Note: the PDK is modified. The flow below ran on IHP SG13G2 with a modified .lib file, in which the cells' delays, pin capacitances and power were randomly rescaled. The results are therefore not those of the original IHP SG13G2. The other PDK files (.lef, .gds, wire RC) are unchanged.

--- config.mk ---
export PLATFORM = ihp-sg13g2
export DESIGN_NAME = player_input_conditioner
export DESIGN_NICKNAME = d
export VERILOG_FILES = /design/src/rtl/dino_pkg.sv /design/src/rtl/button_debouncer.sv /design/src/rtl/player_input_conditioner.sv
export SDC_FILE = /design/constraint.sdc
export NUM_CORES = 1
export LEC_CHECK = 0
export ABC_AREA = 1
export BUFFER_PORTS_ARGS = -buffer_cell sg13g2_buf_4
export CORE_ASPECT_RATIO = 1.75
export CORE_MARGIN = 20
export CORE_UTILIZATION = 60
export CTS_CLUSTER_SIZE = 8
export DETAILED_ROUTE_END_ITERATION = 10
export LIB_FILES = /design/modified/sg13g2_stdcell_typ_1p20V_25C.lib
export PLACE_DENSITY = 0.81
export SLEW_MARGIN = 20
export SYNTH_ARGS = -nofsm -noshare
export SYNTH_HDL_FRONTEND = slang
export SYNTH_HIERARCHICAL = 1
export SYNTH_SLANG_ARGS = --single-unit
--- constraint.sdc ---
create_clock -name clk -period 1.7 [get_ports clk]
set_input_delay 0.085 -clock clk [delete_from_list [all_inputs] [get_ports clk]]
set_output_delay 0.085 -clock clk [all_outputs]
set_load 0.005 [all_outputs]
--- src/rtl/dino_pkg.sv ---
// Shared constants for the dino player front end: tick phase indices and default timing.
package dino_pkg;

  localparam int TICK_VEL = 0;
  localparam int TICK_POS = 1;

  localparam int DEFAULT_TICK_PERIOD     = 416667;
  localparam int DEFAULT_DEBOUNCE_CYCLES = 250000;

endpackage

--- src/rtl/button_debouncer.sv ---
// Two-flop synchroniser followed by a hold-time debouncer for one raw button.
module button_debouncer
  import dino_pkg::*;
#(
  parameter int DEBOUNCE_CYCLES = DEFAULT_DEBOUNCE_CYCLES
) (
  input  logic clk,
  input  logic reset,
  input  logic raw,
  output logic stable
);

  localparam int CW = $clog2(DEBOUNCE_CYCLES + 1);
  localparam logic [CW-1:0] COUNT_LAST = CW'(DEBOUNCE_CYCLES - 1);

  logic [1:0]    sync_q, sync_d;
  logic          stable_q, stable_d;
  logic [CW-1:0] count_q, count_d;

  // The counter only runs while the synchronised level disagrees with the accepted one.
  always_comb begin
    sync_d   = {sync_q[0], raw};
    stable_d = stable_q;
    count_d  = '0;
    if (sync_q[1] != stable_q) begin
      if (count_q == COUNT_LAST) begin
        stable_d = sync_q[1];
      end else begin
        count_d = count_q + 1'b1;
      end
    end
  end

  always_ff @(posedge clk) begin
    if (reset) begin
      sync_q   <= '0;
      stable_q <= 1'b0;
      count_q  <= '0;
    end else begin
      sync_q   <= sync_d;
      stable_q <= stable_d;
      count_q  <= count_d;
    end
  end

  assign stable = stable_q;

endmodule

--- src/rtl/player_input_conditioner.sv ---
// Debounced, frame-frozen button levels plus the two-phase game_tick strobe.
// Define STICKY_JUMP_EN to latch short up taps until the next frame load.
module player_input_conditioner
  import dino_pkg::*;
#(
  parameter int TICK_PERIOD     = DEFAULT_TICK_PERIOD,
  parameter int DEBOUNCE_CYCLES = DEFAULT_DEBOUNCE_CYCLES
) (
  input  logic       clk,
  input  logic       reset,
  input  logic       btn_up_raw,
  input  logic       btn_down_raw,
  output logic [1:0] game_tick,
  output logic       button_up,
  output logic       button_down
);

  localparam int TW = $clog2(TICK_PERIOD);
  localparam logic [TW-1:0] TICK_LAST = TW'(TICK_PERIOD - 1);
  localparam logic [TW-1:0] TICK_LOAD = TW'(TICK_PERIOD - 2);

  logic          stable_up, stable_down;
  logic [TW-1:0] tick_cnt_q, tick_cnt_d;
  logic [1:0]    tick_q, tick_d;
  logic          button_up_q, button_up_d;
  logic          button_down_q, button_down_d;
  logic          load;
  logic          up_level;

  button_debouncer #(.DEBOUNCE_CYCLES(DEBOUNCE_CYCLES)) u_up_debouncer (
    .clk    (clk),
    .reset  (reset),
    .raw    (btn_up_raw),
    .stable (stable_up)
  );

  button_debouncer #(.DEBOUNCE_CYCLES(DEBOUNCE_CYCLES)) u_down_debouncer (
    .clk    (clk),
    .reset  (reset),
    .raw    (btn_down_raw),
    .stable (stable_down)
  );

  assign load = (tick_cnt_q == TICK_LOAD);

`ifdef STICKY_JUMP_EN
  logic jump_q, jump_d;
  logic up_prev_q;
  logic up_rise;

  // A rise landing in the load cycle is kept for the following frame.
  always_comb begin
    up_rise  = stable_up & ~up_prev_q;
    up_level = stable_up | jump_q;
    jump_d   = load ? up_rise : (jump_q | up_rise);
  end

  always_ff @(posedge clk) begin
    if (reset) begin
      jump_q    <= 1'b0;
      up_prev_q <= 1'b0;
    end else begin
      jump_q    <= jump_d;
      up_prev_q <= stable_up;
    end
  end
`else
  always_comb begin
    up_level = stable_up;
  end
`endif

  // Buttons load together with the velocity strobe so both phases see the same frame.
  always_comb begin
    tick_cnt_d       = (tick_cnt_q == TICK_LAST) ? '0 : tick_cnt_q + 1'b1;
    tick_d           = '0;
    tick_d[TICK_VEL] = load;
    tick_d[TICK_POS] = tick_q[TICK_VEL];
    button_up_d      = button_up_q;
    button_down_d    = button_down_q;
    if (load) begin
      button_up_d   = up_level;
      button_down_d = stable_down & ~up_level;
    end
  end

  always_ff @(posedge clk) begin
    if (reset) begin
      tick_cnt_q    <= '0;
      tick_q        <= '0;
      button_up_q   <= 1'b0;
      button_down_q <= 1'b0;
    end else begin
      tick_cnt_q    <= tick_cnt_d;
      tick_q        <= tick_d;
      button_up_q   <= button_up_d;
      button_down_q <= button_down_d;
    end
  end

  assign game_tick   = tick_q;
  assign button_up   = button_up_q;
  assign button_down = button_down_q;

endmodule

--- ihp-sg13g2_excerpts/config.mk ---
# Excerpt of ihp-sg13g2/config.mk
# A value set with ?= is a default, which the design's own settings replace.
export DONT_USE_CELLS += \
sg13g2_lgcp_1 \
sg13g2_sighold \
sg13g2_slgcp_1 \
sg13g2_dfrbp_2
export CORE_MARGIN ?= 17.5
export PLACE_DENSITY ?= 0.65
export MIN_ROUTING_LAYER    ?= Metal2
export MAX_ROUTING_LAYER    ?= Metal5
--- ihp-sg13g2_excerpts/tech.lef ---
# Excerpt of ihp-sg13g2/lef/sg13g2_tech.lef
LAYER Metal1
  TYPE ROUTING ;
  DIRECTION HORIZONTAL ;
  PITCH 0.42 ;
  WIDTH 0.16 ;
END Metal1
LAYER Metal2
  TYPE ROUTING ;
  DIRECTION VERTICAL ;
  PITCH 0.48 ;
  WIDTH 0.20 ;
END Metal2
LAYER Metal3
  TYPE ROUTING ;
  DIRECTION HORIZONTAL ;
  PITCH 0.42 ;
  WIDTH 0.20 ;
END Metal3
LAYER Metal4
  TYPE ROUTING ;
  DIRECTION VERTICAL ;
  PITCH 0.48 ;
  WIDTH 0.20 ;
END Metal4
LAYER Metal5
  TYPE ROUTING ;
  DIRECTION HORIZONTAL ;
  PITCH 0.42 ;
  WIDTH 0.20 ;
END Metal5
# Excerpt of ihp-sg13g2/lef/sg13g2_stdcell.lef
SITE CoreSite
  CLASS CORE ;
  SIZE 0.48 BY 3.78 ;
END CoreSite
--- ihp-sg13g2_excerpts/setRC.tcl ---
# Excerpt of ihp-sg13g2/setRC.tcl
# kohm/um and pF/um, for estimates until the routed wires are extracted.
set_layer_rc -layer Metal2 -resistance 2.53519E-03 -capacitance 1.69121E-04
set_layer_rc -layer Metal3 -resistance 1.54329E-03 -capacitance 1.82832E-04
set_layer_rc -layer Metal4 -resistance 6.31424E-04 -capacitance 1.66454E-04
set_layer_rc -layer Metal5 -resistance 6.84051E-04 -capacitance 8.57431E-05
set_wire_rc -signal -resistance 2.07259E-03 -capacitance 1.73072E-04
set_wire_rc -clock -resistance 2.48603E-03 -capacitance 1.44812E-04
--- ihp-sg13g2_excerpts/modified/cells.lib ---
/* modified .lib: these are not the original PDK's values */
/* Excerpt of the modified library that the flow read. It holds, for a selection of cell families,
   the type with the most instances after synthesis of run 1. Some cells of the worst setup path
   after synthesis of run 1 are included. Some of that path's arcs have their delay table, with only
   the index points near the path's slews and loads. Further tables are examples, with their first
   few index points only. Other cells, attributes and tables are omitted. */
/* /design/modified/sg13g2_stdcell_typ_1p20V_25C.lib (modified) */
library (sg13g2_stdcell_typ_1p20V_25C) {
  delay_model : table_lookup;
  capacitive_load_unit (1,pf);
  leakage_power_unit : "1pW";
  time_unit : "1ns";
  voltage_unit : "1V";
  input_threshold_pct_fall : 50;
  input_threshold_pct_rise : 50;
  nom_voltage : 1.2;
  output_threshold_pct_fall : 50;
  output_threshold_pct_rise : 50;
  slew_lower_threshold_pct_fall : 20;
  slew_lower_threshold_pct_rise : 20;
  slew_upper_threshold_pct_fall : 80;
  slew_upper_threshold_pct_rise : 80;
  power_lut_template (POWER_7x7ds1) {
    variable_1 : input_transition_time;
    variable_2 : total_output_net_capacitance;
  }
  lu_table_template (TIMING_DELAY_7x7ds1) {
    variable_1 : input_net_transition;
    variable_2 : total_output_net_capacitance;
  }
  power_lut_template (passive_POWER_7x1ds1) {
    variable_1 : input_transition_time;
  }
  cell (sg13g2_a21oi_1) {
    area : 9.072;
    cell_leakage_power : 152.254;
    pin (Y) {
      direction : "output";
      function : "!((A1*A2)+B1)";
      timing () {
        related_pin : "A1";
        timing_sense : negative_unate;
        timing_type : combinational;
        cell_rise (TIMING_DELAY_7x7ds1) {
          index_1 ("0.0186, 0.0966, 0.174");
          index_2 ("0.001, 0.0234");
          values ( \
            "0.0544158, 0.207295", \
            "0.0842714, 0.244948", \
            "0.100614, 0.276604" \
          );
        }
      }
    }
    pin (A1) {
      direction : "input";
      capacitance : 0.00256183;
      rise_capacitance : 0.00253803;
      fall_capacitance : 0.00258563;
    }
    pin (A2) {
      direction : "input";
      capacitance : 0.00259207;
      rise_capacitance : 0.00263145;
      fall_capacitance : 0.00255269;
    }
    pin (B1) {
      direction : "input";
      capacitance : 0.00244655;
      rise_capacitance : 0.00250648;
      fall_capacitance : 0.00238662;
    }
  }
  cell (sg13g2_and3_1) {
    area : 12.7008;
    cell_leakage_power : 190.661;
    pin (X) {
      direction : "output";
      function : "(A*B*C)";
      timing () {
        related_pin : "A";
        timing_sense : positive_unate;
        timing_type : combinational;
        cell_rise (TIMING_DELAY_7x7ds1) {
          index_1 ("0.0186, 0.0966");
          index_2 ("0.001, 0.0234");
          values ( \
            "0.0764153, 0.140682", \
            "0.103445, 0.168145" \
          );
        }
      }
    }
    pin (A) {
      direction : "input";
      capacitance : 0.00225679;
      rise_capacitance : 0.00225045;
      fall_capacitance : 0.00226312;
    }
    pin (B) {
      direction : "input";
      capacitance : 0.00223782;
      rise_capacitance : 0.00227531;
      fall_capacitance : 0.00220034;
    }
    pin (C) {
      direction : "input";
      capacitance : 0.00224501;
      rise_capacitance : 0.00229318;
      fall_capacitance : 0.00219683;
    }
  }
  cell (sg13g2_buf_1) {
    area : 7.2576;
    cell_leakage_power : 83.8409;
    pin (X) {
      direction : "output";
      function : "A";
      timing () {
        related_pin : "A";
        timing_sense : positive_unate;
        timing_type : combinational;
        cell_rise (TIMING_DELAY_7x7ds1) {
          index_1 ("0.0186, 0.0966, 0.174");
          index_2 ("0.001, 0.0234, 0.039");
          values ( \
            "0.0506949, 0.117621, 0.162069", \
            "0.0846338, 0.152213, 0.196733", \
            "0.105864, 0.174195, 0.21863" \
          );
        }
      }
    }
    pin (A) {
      direction : "input";
      capacitance : 0.00215022;
      rise_capacitance : 0.00217809;
      fall_capacitance : 0.00212235;
    }
  }
  cell (sg13g2_dfrbpq_1) {
    area : 48.9888;
    cell_leakage_power : 735.143;
    pin (Q) {
      direction : "output";
      function : "IQ";
      timing () {
        related_pin : "CLK";
        timing_sense : non_unate;
        timing_type : rising_edge;
        cell_rise (TIMING_DELAY_7x7ds1) {
          index_1 ("0.0186, 0.0966, 0.174");
          index_2 ("0.001, 0.0234");
          values ( \
            "0.140681, 0.1994", \
            "0.174495, 0.233732", \
            "0.197597, 0.256725" \
          );
        }
      }
    }
    pin (CLK) {
      direction : "input";
      capacitance : 0.00318513;
      rise_capacitance : 0.00341475;
      fall_capacitance : 0.00291724;
      internal_power () {
        rise_power (passive_POWER_7x1ds1) {
          index_1 ("0.0186, 0.0966");
          values ( \
            "0.0146922, 0.0141785" \
          );
        }
      }
    }
    pin (D) {
      direction : "input";
      capacitance : 0.00163256;
      rise_capacitance : 0.00162096;
      fall_capacitance : 0.00164418;
    }
    pin (RESET_B) {
      direction : "input";
      capacitance : 0.00584966;
      rise_capacitance : 0.00586108;
      fall_capacitance : 0.00584014;
    }
    ff (IQ,IQN) {
      clear : "RESET_B'";
      clocked_on : "CLK";
      next_state : "D";
    }
  }
  cell (sg13g2_inv_1) {
    area : 5.4432;
    cell_leakage_power : 46.6224;
    pin (Y) {
      direction : "output";
      function : "!(A)";
      timing () {
        related_pin : "A";
        timing_sense : negative_unate;
        timing_type : combinational;
        cell_rise (TIMING_DELAY_7x7ds1) {
          index_1 ("0.0186, 0.0966, 0.174");
          index_2 ("0.001, 0.0234");
          values ( \
            "0.0168631, 0.0696155", \
            "0.0326634, 0.104451", \
            "0.0405566, 0.132045" \
          );
        }
      }
      internal_power () {
        related_pin : "A";
        rise_power (POWER_7x7ds1) {
          index_1 ("0.0186, 0.0966, 0.174");
          index_2 ("0.001, 0.0234");
          values ( \
            "0.00180686, 0.00232351", \
            "0.00180632, 0.00203591", \
            "0.00202467, 0.00196963" \
          );
        }
      }
    }
    pin (A) {
      direction : "input";
      capacitance : 0.00312552;
      rise_capacitance : 0.00318193;
      fall_capacitance : 0.00306912;
    }
  }
  cell (sg13g2_nand2_1) {
    area : 7.2576;
    cell_leakage_power : 114.556;
    pin (Y) {
      direction : "output";
      function : "!(A*B)";
      timing () {
        related_pin : "A";
        timing_sense : negative_unate;
        timing_type : combinational;
        cell_rise (TIMING_DELAY_7x7ds1) {
          index_1 ("0.0186, 0.0966, 0.174");
          index_2 ("0.001, 0.0234");
          values ( \
            "0.0179472, 0.0686196", \
            "0.0345274, 0.102315", \
            "0.0428016, 0.129013" \
          );
        }
      }
    }
    pin (A) {
      direction : "input";
      capacitance : 0.0024819;
      rise_capacitance : 0.00251777;
      fall_capacitance : 0.00244603;
    }
    pin (B) {
      direction : "input";
      capacitance : 0.00256118;
      rise_capacitance : 0.00266259;
      fall_capacitance : 0.00245977;
    }
  }
  cell (sg13g2_nand3_1) {
    area : 9.072;
    pin (Y) {
      direction : "output";
      function : "!(A*B*C)";
      timing () {
        related_pin : "A";
        timing_sense : negative_unate;
        timing_type : combinational;
        cell_fall (TIMING_DELAY_7x7ds1) {
          index_1 ("0.0966, 0.174");
          index_2 ("0.001, 0.0234");
          values ( \
            "0.0548423, 0.171494", \
            "0.0676502, 0.19934" \
          );
        }
      }
      timing () {
        related_pin : "C";
        timing_sense : negative_unate;
        timing_type : combinational;
        cell_fall (TIMING_DELAY_7x7ds1) {
          index_1 ("0.0186, 0.0966");
          index_2 ("0.001, 0.0234, 0.039");
          values ( \
            "0.0451494, 0.152085, 0.2255", \
            "0.0654854, 0.176773, 0.250581" \
          );
        }
      }
    }
    pin (A) {
      direction : "input";
      capacitance : 0.0024766;
      rise_capacitance : 0.00250754;
      fall_capacitance : 0.00244567;
    }
    pin (B) {
      direction : "input";
      capacitance : 0.00258816;
      rise_capacitance : 0.00267882;
      fall_capacitance : 0.0024975;
    }
    pin (C) {
      direction : "input";
      capacitance : 0.00256209;
      rise_capacitance : 0.00266621;
      fall_capacitance : 0.00245796;
    }
  }
  cell (sg13g2_nand4_1) {
    area : 10.8864;
    pin (Y) {
      direction : "output";
      function : "!(A*B*C*D)";
      timing () {
        related_pin : "A";
        timing_sense : negative_unate;
        timing_type : combinational;
        cell_fall (TIMING_DELAY_7x7ds1) {
          index_1 ("0.0186, 0.0966");
          index_2 ("0.001, 0.0234");
          values ( \
            "0.0451423, 0.186606", \
            "0.0657942, 0.212906" \
          );
        }
      }
    }
    pin (A) {
      direction : "input";
      capacitance : 0.00246909;
      rise_capacitance : 0.00249612;
      fall_capacitance : 0.00244204;
    }
    pin (B) {
      direction : "input";
      capacitance : 0.00258889;
      rise_capacitance : 0.002672;
      fall_capacitance : 0.00250577;
    }
    pin (C) {
      direction : "input";
      capacitance : 0.002605;
      rise_capacitance : 0.00269904;
      fall_capacitance : 0.00251096;
    }
    pin (D) {
      direction : "input";
      capacitance : 0.00257943;
      rise_capacitance : 0.00268429;
      fall_capacitance : 0.00247458;
    }
  }
  cell (sg13g2_nor2_1) {
    area : 7.2576;
    cell_leakage_power : 92.8743;
    pin (Y) {
      direction : "output";
      function : "!(A+B)";
      internal_power () {
        related_pin : "B";
        rise_power (POWER_7x7ds1) {
          index_1 ("0.0186, 0.0966");
          index_2 ("0.001, 0.0234");
          values ( \
            "0.0023832, 0.00282896", \
            "0.0022942, 0.00255872" \
          );
        }
      }
    }
    pin (A) {
      direction : "input";
      capacitance : 0.00349678;
      rise_capacitance : 0.00346401;
      fall_capacitance : 0.00352956;
    }
    pin (B) {
      direction : "input";
      capacitance : 0.00335692;
      rise_capacitance : 0.00344169;
      fall_capacitance : 0.00327214;
    }
  }
  cell (sg13g2_nor2b_2) {
    area : 12.7008;
    pin (Y) {
      direction : "output";
      function : "!(A+!B_N)";
      timing () {
        related_pin : "B_N";
        timing_sense : positive_unate;
        timing_type : combinational;
        cell_rise (TIMING_DELAY_7x7ds1) {
          index_1 ("0.0186, 0.0966");
          index_2 ("0.001, 0.0468");
          values ( \
            "0.0597035, 0.162626", \
            "0.0886038, 0.191617" \
          );
        }
      }
    }
    pin (A) {
      direction : "input";
      capacitance : 0.0065224;
      rise_capacitance : 0.00670218;
      fall_capacitance : 0.00634263;
    }
    pin (B_N) {
      direction : "input";
      capacitance : 0.00308254;
      rise_capacitance : 0.00313377;
      fall_capacitance : 0.00303131;
    }
  }
  cell (sg13g2_nor3_2) {
    area : 16.3296;
    pin (Y) {
      direction : "output";
      function : "!(A+B+C)";
      timing () {
        related_pin : "C";
        timing_sense : negative_unate;
        timing_type : combinational;
        cell_rise (TIMING_DELAY_7x7ds1) {
          index_1 ("0.0966, 0.174");
          index_2 ("0.001, 0.0468");
          values ( \
            "0.0528408, 0.214958", \
            "0.0636812, 0.23822" \
          );
        }
      }
    }
    pin (A) {
      direction : "input";
      capacitance : 0.00662364;
      rise_capacitance : 0.006548;
      fall_capacitance : 0.00669929;
    }
    pin (B) {
      direction : "input";
      capacitance : 0.00661457;
      rise_capacitance : 0.00661267;
      fall_capacitance : 0.00661646;
    }
    pin (C) {
      direction : "input";
      capacitance : 0.00640763;
      rise_capacitance : 0.00660462;
      fall_capacitance : 0.00621062;
    }
  }
  cell (sg13g2_o21ai_1) {
    area : 9.072;
    cell_leakage_power : 103.845;
    pin (Y) {
      direction : "output";
      function : "!((A1+A2)*B1)";
      timing () {
        related_pin : "A1";
        timing_sense : negative_unate;
        timing_type : combinational;
        cell_rise (TIMING_DELAY_7x7ds1) {
          index_1 ("0.0186, 0.0966");
          index_2 ("0.001, 0.0234, 0.039");
          values ( \
            "0.0454522, 0.152066, 0.225069", \
            "0.0648368, 0.174102, 0.247297" \
          );
        }
      }
    }
    pin (A1) {
      direction : "input";
      capacitance : 0.00306811;
      rise_capacitance : 0.0031524;
      fall_capacitance : 0.00298382;
    }
    pin (A2) {
      direction : "input";
      capacitance : 0.00303995;
      rise_capacitance : 0.00321006;
      fall_capacitance : 0.00286983;
    }
    pin (B1) {
      direction : "input";
      capacitance : 0.00292076;
      rise_capacitance : 0.00300265;
      fall_capacitance : 0.00283887;
    }
  }
  cell (sg13g2_tiehi) {
    area : 7.2576;
    cell_leakage_power : 89.4218;
    pin (L_HI) {
      direction : "output";
      function : "1";
    }
  }
}
The following results are with the modified .lib, not the original.
# --- After elaboration in Yosys (flattened, before gate mapping) ---
# Cells that the tools add are included.
word_totals:
  in_bits: 4
  reg_bits: 65
  output_inout_bits: 4
  elab_cells: 28
classes:
  reduce_logical: 5
  eq_ne: 6
  n_addsub: 3
  n_bitwise: 4
ops:
  columns: ["cell", "count"]
  rows:
  - ["== test 19 bit (second input constant)", 2]
  - ["adder 18 x 1 -> 18 bit (second input constant)", 2]
  - ["== test 18 bit (second input constant)", 2]
  - ["adder 19 x 1 -> 19 bit (second input constant)", 1]
  - ["OR reduction 3 bit", 2]
  - ["AND reduction 2 bit", 2]
  - ["NOT 1 bit", 3]
  - ["inequality test 1 bit", 2]
  - ["OR reduction 2 bit", 1]
  - ["bitwise AND 1 bit", 1]

# --- Longest topological paths before layout ---
# Gate-level depths: netlist of run 1.
depth:
  ltp_word: 3
  ltp_mapped: 10
  mapped_depth_nobuf: 10

# --- Modules after synthesis ---
# The synthesis of run 1 kept the hierarchy.
modules_own_cells:
  columns: ["module", "cells_per_inst", "area_per_inst_um2", "seq_area_each_um2", "instances"]
  rows:
  - ["button_debouncer", 110, 1763.6, 1028.8, 2]
  - ["player_input_conditioner", 122, 1946.8, 1126.7, 1]

# --- Worst setup path after synthesis of run 1 ---
# OpenSTA, ideal clock, no wires.
synth_path:
  kind: "flip-flop to flip-flop"
  from: "register tick_cnt_q[1]"
  to: "register tick_cnt_q[18]"
  t_required_ns: 1.595
  t_arrival_ns: 1.050
  n_path_buf: 0
  path_stages_with_launch: 10
  period_less_slack_ns: 1.155
  setup_slack_ns: 0.545
  setup_ns: 0.105
  cell_sequence: "dfrbpq_1 > nand3_1 > nor3_2 > nand4_1 > nor3_2 > nand4_1 > nor3_2 > nand3_1 > nand2_1 > nor2b_2"
synth_between:
  elab_chain_len: 2
  elab_cells_between_ends: 3
  classes_between: "add/sub (1); eq/ne (1); reduce/logical (1)"
synth_rtl:
  columns: ["item", "line_no", "text"]
  rows:
  - ["start, declared", "player_input_conditioner.sv:23", "logic [TW-1:0] tick_cnt_q, tick_cnt_d;"]
  - ["start signal, assigned", "player_input_conditioner.sv:94", "tick_cnt_q <= tick_cnt_d;"]
  - ["branches (longest 2 deep; another with adder 19 x 1 -> 19 bit)", null, null]
# Several ways; the timed one is not identified.
# A chain may end at the register's enable or synchronous reset.

# --- Worst setup path after layout of run 1 ---
# Same ends and word-level chain as after synthesis.

# --- Use of the excerpt's cells after synthesis of run 1 ---
synth_cell_usage:
  columns: ["cell", "count", "area_um2"]
  rows:
  - ["dfrbpq_1", 65, 3184.3]
  - ["nor2_1", 65, 471.7]
  - ["inv_1", 58, 315.7]
  - ["nand2_1", 26, 188.7]
  - ["o21ai_1", 19, 172.4]
  - ["nand4_1", 13, 141.5]
  - ["nor3_2", 9, 147.0]
  - ["nand3_1", 8, 72.6]
  - ["nor2b_2", 5, 63.5]
  - ["a21oi_1", 5, 45.4]
  - ["buf_1", 3, 21.8]
  - ["tiehi", 3, 21.8]
  - ["and3_1", 1, 12.7]
  - ["types not in the excerpt (9)", 62, 615.0]
  - ["all cells", 342, 5474.0]

# --- Slew, load and delay along the worst setup path after synthesis of run 1 ---
# OpenSTA, ideal clock, no wires.
synth_path_start:
  kind: "flip-flop to flip-flop"
  launch_clk_at_ns: 0.0000
synth_arcs:
  columns: ["cell", "pins", "edge_in_out", "input_slew_ns", "load_pF", "cell_delay_ns", "t_out_ns"]
  rows:
  - ["dfrbpq_1", "CLK->Q", "rise->rise", 0.0000, 0.0112, 0.1593, 0.1593]
  - ["nand3_1", "C->Y", "rise->fall", 0.0507, 0.0148, 0.1203, 0.2796]
  - ["nor3_2", "C->Y", "fall->rise", 0.1150, 0.0119, 0.0946, 0.3742]
  - ["nand4_1", "A->Y", "rise->fall", 0.0928, 0.0126, 0.1405, 0.5147]
  - ["nor3_2", "C->Y", "fall->rise", 0.1397, 0.0117, 0.0983, 0.6131]
  - ["nand4_1", "A->Y", "rise->fall", 0.0946, 0.0157, 0.1617, 0.7748]
  - ["nor3_2", "C->Y", "fall->rise", 0.1645, 0.0117, 0.1027, 0.8775]
  - ["nand3_1", "A->Y", "rise->fall", 0.0971, 0.0050, 0.0759, 0.9533]
  - ["nand2_1", "A->Y", "fall->rise", 0.0617, 0.0031, 0.0328, 0.9862]
  - ["nor2b_2", "B_N->Y", "rise->rise", 0.0252, 0.0016, 0.0636, 1.0497]
synth_capture:
  t_arrival_ns: 1.0497
  t_required_ns: 1.5952
  setup_slack_ns: 0.5455

The following results are with the modified .lib, not the original.
==> impl_metrics.yaml, run 1 <==
layout:
  instances_no_fill: 449
  multiInputGateArea_um2: 1930
  layout.area.seq_um2: 3180
  antennaDiodeCount: 0
  area_growth_pct: 20.4
  nets: 440
  n_fill_cell: 401
  drive_above_1_share_pct: 9.80
setup_path:
  r2r-end: "tick_cnt_q[18]"
  cp_max_fo: 4
  worstPathRequired_ns: 1.93
  rr_worst_depth: 9
  worst_setup_path_end_kind: "register"
  r2r_slack_ns: 0.30
  start_kind: "register"
  crit_type: "reg -> reg"
  arrival_ns: 1.62
  r2r_start: "tick_cnt_q[1]"
floorplan:
  dieArea_um2: 18700
  die_h_um: 166
  initial_core_util_pct: 62.9
  die_width_um: 112
  row_count: 32
  tapCellCount: 0
  io_pins: 8
  coreArea_um2: 8710
power_and_ir_drop:
  p_per_area_nw_per_um2: 645
  finalPower_w: 0.00425
  ir_drop_mv: 5.06
  total_leakage_power_nw: 223
hold_path:
  min_to: "u_up_debouncer/sync_q[1]"
  hold_depth: 1
  hold_path.class: "reg -> reg"
  hold_start: "u_up_debouncer/sync_q[0]"
timing:
  finalHoldViolCount: 0
  rsz0062_at_grt: "no"
  clock.fmax_ghz: 0.716
  holdWs_ns: 0.222
  final.setup.tns_ns: 0
  fin_crit_ns: 1.40
  post-route-period-util_pct: 82.1
  finalSetupViolCount: 0
  final.setup_skew_ns: 0.00539
  tightest_slew_ns: 0.201
  slew_headroom_pct: 92.0
  slew_violations: 0
  drv_fanout: 1
synth:
  yosysWarningCount: 5
  syn_area_um2: 5470
  yosys_most_used_dff: "dfrbpq_1"
  synth_compound_gate_area_share_pct: 4.41
  ys_types: 22
  syn_inst: 342
  synth_seq_cells: 65
  synth_largest_area_cell: "dfrbpq_1"
  ys_seq_area_share_pct: 58.2
  synth_common_cells: "dfrbpq_1 (65), nor2_1 (65), inv_1 (58), nor3_1 (28), nand2_1 (26)"
  synth_comb_area_leader: "simple AND/OR/NAND/NOR gates"
  synth_top_area_share_pct: 58.2
  avgSynthCellArea_um2: 16.0
  yosys.area_share.simple_pct: 30.9
  synthMuxAreaShare_pct: 0
  synth_area_leaders: "dfrbpq_1 (58%), nor2_1 (8.6%), inv_1 (5.8%)"
  synth_xor_area_share_pct: 0
cts:
  htree_num_levels: 4
  numCtsBuffers: 17
  clkTransAtPathRegs_ns: 0.03
  cts_max_path_buffers: 2
  clock_latency_ns: 0.33
  cts_sinks: 65
  clock-root-buffer: "buf_4"
  cts_tree: "built"
  cts_resized: 0
route:
  first_iter_violations: 105
  drtAntennaViolNets: 0
  drc: 0
  routedWlPerCell_um: 16.3
  vias: 2306
  wl_mm: 7.33
  drt_pass1_iterations: 4
  vias_per_cell: 5.14
flow_run:
  maxCapViolCount: 0
placed_design:
  hpwlAfterDp_mm: 5.55
  dp_cells: 412
  io_buffers: 7
  gp_congestion: 0.482
global_route:
  grt_max_degree: 17
  grt_pass1_wl_mm: 12.1
  grt_usage_pct: 5.94
  antenna_found_initial: 0
  grt_overflow: 0
  grt_pass1_vias: 2199
run_status:
  violations: "max-fanout violations"
  status: "finished, violations left"
## worst max path at each step
stage,startpoint,endpoint,slack [ns]
global route,tick_cnt_q[0],tick_cnt_q[18],0.1
finish,tick_cnt_q[1],tick_cnt_q[18],0.30
global placement,tick_cnt_q[0],tick_cnt_q[18],0.36
detailed placement,tick_cnt_q[1],tick_cnt_q[18],0.30
CTS,tick_cnt_q[0],tick_cnt_q[18],0.29
floorplan,tick_cnt_q[1],tick_cnt_q[18],0.55
## timing repair
item,CTS,global route
endpoints found under the setup margin,0,0
setup buffers,0,0
hold endpoints to repair,5,0
hold buffers,5,0
## per-layer routing
layer   vias to the layer above  track usage, %  wire length (µm)
Metal1                     1304               -                 -
Metal2                      960            17.4              4570
Metal3                       42            7.45              2580
Metal4                        0          0.0505               177
Metal5                        -               0                 0
## stage by stage
stage,cell area [µm²],setup WS (ns),utilization (%)
6_report,6590,0.304,75.6
5_1_grt,6590,0.0975,75.6
4_1_cts,6590,0.290,75.6
3_5_place_dp,6030,0.304,69.3
3_3_place_gp,6030,0.357,69.3
2_1_floorplan,5920,0.545,-
## cell families (layout without fill, tap and decap cells)
logic type / after synthesis / after routing
AO/OA/AOI/OAI: 26 / 26
buffers and inverters: 61 / 106
flip-flops: 65 / 65
other: 3 / 65
AND/OR/NAND/NOR: 187 / 187
## report_power, final
group          internal [W]  switching, W  total (W)
sequential          0.00276    0.00000429    0.00277
clock              0.000966      0.000456    0.00142
combinational     0.0000221     0.0000366  0.0000587
total               0.00375      0.000497    0.00425
## final cells by class
type	count	share of cell area (%)
Sequential cell	65	48.3
Multi-Input combinational cell	213	29.3
Tie cell	65	7.16
Clock buffer	17	5.95
Inverter	58	4.79
Timing Repair Buffer	16	3.22
Clock inverter	15	1.24
## layout by cell type, fill, tap and decap left out, types with 5 or more instances in the layout
cell type	n
inv_1	73
nand2_1	26
nor3_2	9
nor4_1	10
dfrbpq_1	65
buf_8	16
nor2b_2	5
nor3_1	28
tiehi	65
o21ai_1	19
nand3_1	8
buf_4	8
nor2_1	65
nor2b_1	11
dlygate4sd3_1	5
a21oi_1	5
nand4_1	13
## registers in the layout, indices dropped and copies added (netlist names), 2 cells and up
signal                    count
u_up_debouncer/count_q       18
u_up_debouncer/sync_q         2
game_tick                     2
u_down_debouncer/sync_q       2
u_down_debouncer/count_q     18
tick_cnt_q                   19
## critical path: stages (launching register included)
cell      delay, ns
dfrbpq_1       0.19
nand3_1        0.16
nor3_2         0.13
nand4_1        0.18
nor3_2         0.13
nand4_1        0.19
nor3_2         0.13
nand3_1        0.09
nand2_1        0.04
nor2b_2        0.07
No activity file was read; power rests on OpenSTA's default activity.
==> run 2, diff against run 1 <==
==> constraint.sdc (replaced) <==
create_clock -name clk -period 1.3 [get_ports clk]
set_input_delay 0.065 -clock clk [delete_from_list [all_inputs] [get_ports clk]]
set_output_delay 0.065 -clock clk [all_outputs]
set_load 0.005 [all_outputs]
The following results are with the modified .lib, not the original.
==> impl_metrics.yaml, run 2 (synthesis results as in run 1) <==
flow_run:
  maxCapViolCount: 0
cts:
  clkTransAtPathRegs_ns: 0.03
  cts_tree: "built"
  clock-root-buffer: "buf_4"
  numCtsBuffers: 17
  cts_max_path_buffers: 2
  clock_latency_ns: 0.33
  cts_sinks: 65
  htree_num_levels: 4
timing:
  finalHoldViolCount: 0
  drv_fanout: 1
  clock.fmax_ghz: 0.810
  holdWs_ns: 0.229
  layout_setup_ws_ns: 0.0653
  finalSetupViolCount: 0
  post-route-period-util_pct: 95.0
  slew_violations: 0
  final.setup_skew_ns: 0.00384
  fin_crit_ns: 1.23
  slew_headroom_pct: 92.6
  tightest_slew_ns: 0.187
route:
  vias_per_cell: 5.21
  routedWlPerCell_um: 16.6
  wl_mm: 7.64
  first_iter_violations: 122
  vias: 2393
  drtAntennaViolNets: 0
  drt_pass1_iterations: 4
  drc: 0
global_route:
  antenna_found_initial: 0
  grt_use_metal4_pct: 0.202
  grt_pass1_vias: 2331
  metal2_usage_pct: 18.3
  grt_pass1_wl_mm: 13.3
  grt_overflow: 0
  grt_max_degree: 17
  use_metal3_pct: 8.37
  busiest_layer: "Metal2"
  grt_usage_pct: 6.42
layout:
  reg_top3: "tick_cnt_q x19, u_down_debouncer/count_q x18, u_up_debouncer/count_q x18"
  final_core_util_pct: 76.5
  nets: 450
  area_growth_pct: 21.7
  n_fill_cell: 372
  finalInstanceArea_um2: 6660
  multiInputGateArea_um2: 1930
  most-common-layout-cells: "inv_1 (73), nor2_1 (65), dfrbpq_1 (65), tiehi (65), nor3_1 (28)"
  layout.area.seq_um2: 3180
  top_register: "tick_cnt_q"
  final_common_cell: "inv_1"
  drive_above_1_share_pct: 9.59
  antennaDiodeCount: 0
  largest_register_ffs: 19
placed_design:
  place_worst_setup_slack_ns: 0.0940
  gp_congestion: 0.481
  placed_cell_area_um2: 6080
  hpwlAfterDp_mm: 5.68
  io_buffers: 7
setup_path:
  worst_setup_path_end_kind: "register"
  start_kind: "register"
  worstPathRequired_ns: 1.53
  crit_top_cell: "nor3_2"
  cp_slowest_cell: "nand4_1"
  cp_max_fo: 4
  crit_family: "simple AND/OR/NAND/NOR gates"
  crit_type: "reg -> reg"
  arrival_ns: 1.46
  crit_chain: "nand3_1 -> nor3_2 -> nand4_1 -> nor3_2 -> nand4_1 -> nor3_2 -> nand3_1 -> nand2_1 -> nor2b_2"
  cpPeakStageDelay_ns: 0.20
  path_buf_inv: 0
floorplan:
  tapCellCount: 0
  die_width_um: 112
  row_count: 32
  die_h_um: 166
  initial_core_util_pct: 62.9
  io_pins: 8
  coreArea_um2: 8710
  dieArea_um2: 18700
run_status:
  status: "finished, violations left"
  violations: "max-fanout violations"
power_and_ir_drop:
  ir_drop_mv: 5.63
  total_leakage_power_nw: 221
  p_per_area_nw_per_um2: 833
hold_path:
  hold_path.class: "reg -> reg"
[run 2: cell types whose count changed in the layout (fill, tap and decap cells not counted)]
cell / previous run / this run
buf_1: 4 / 14
[run 2: path summary, 6_finish.rpt]
check / startpoint / endpoint / slack (ns) / cells past startpoint
worst min register to register: u_down_debouncer/sync_q[0] / u_down_debouncer/sync_q[1] / 0.23 / 1
worst max-delay path: tick_cnt_q[1] / tick_cnt_q[18] / 0.07 / 9
worst min-delay path: u_down_debouncer/sync_q[0] / u_down_debouncer/sync_q[1] / 0.23 / 1
worst max register to register: tick_cnt_q[1] / tick_cnt_q[18] / 0.07 / 9
[run 2: routing by layer]
layer | vias to the layer above | routed length [µm]
Metal1 | 1321 | -
Metal2 | 1019 | 4640
Metal3 | 53 | 2750
Metal4 | 0 | 252
Metal5 | - | 0
[run 2: where the power goes]
part           internal (W)  switching [W]
clock               0.00126       0.000590
combinational     0.0000289      0.0000484
sequential          0.00361     0.00000537
total               0.00491       0.000644
[run 2: final cells by class]
type / count / area share, %
Sequential cell: 65 / 47.8
Timing Repair Buffer: 26 / 4.28
Inverter: 58 / 4.74
Clock buffer: 17 / 5.88
Tie cell: 65 / 7.08
Multi-Input combinational cell: 213 / 29.0
Clock inverter: 15 / 1.23
[run 2: timing repair]
| action | in CTS | in global routing |
|---|---|---|
| setup endpoints to repair | 0 | 3 |
| hold buffers | 5 | 0 |
| resized for setup | 0 | 0 |
| hold endpoints to repair | 6 | 0 |
| setup buffers | 0 | 3 |
[run 2: stage by stage]
step	TNS (ns)	std cells	power, W
after detailed placement	0	419	0.00372
after global routing	-0.0482	459	0.00568
after CTS	0	456	0.00559
after global placement	0	419	0.00372
after floorplan	0	404	0.00370
final	0	459	0.00555
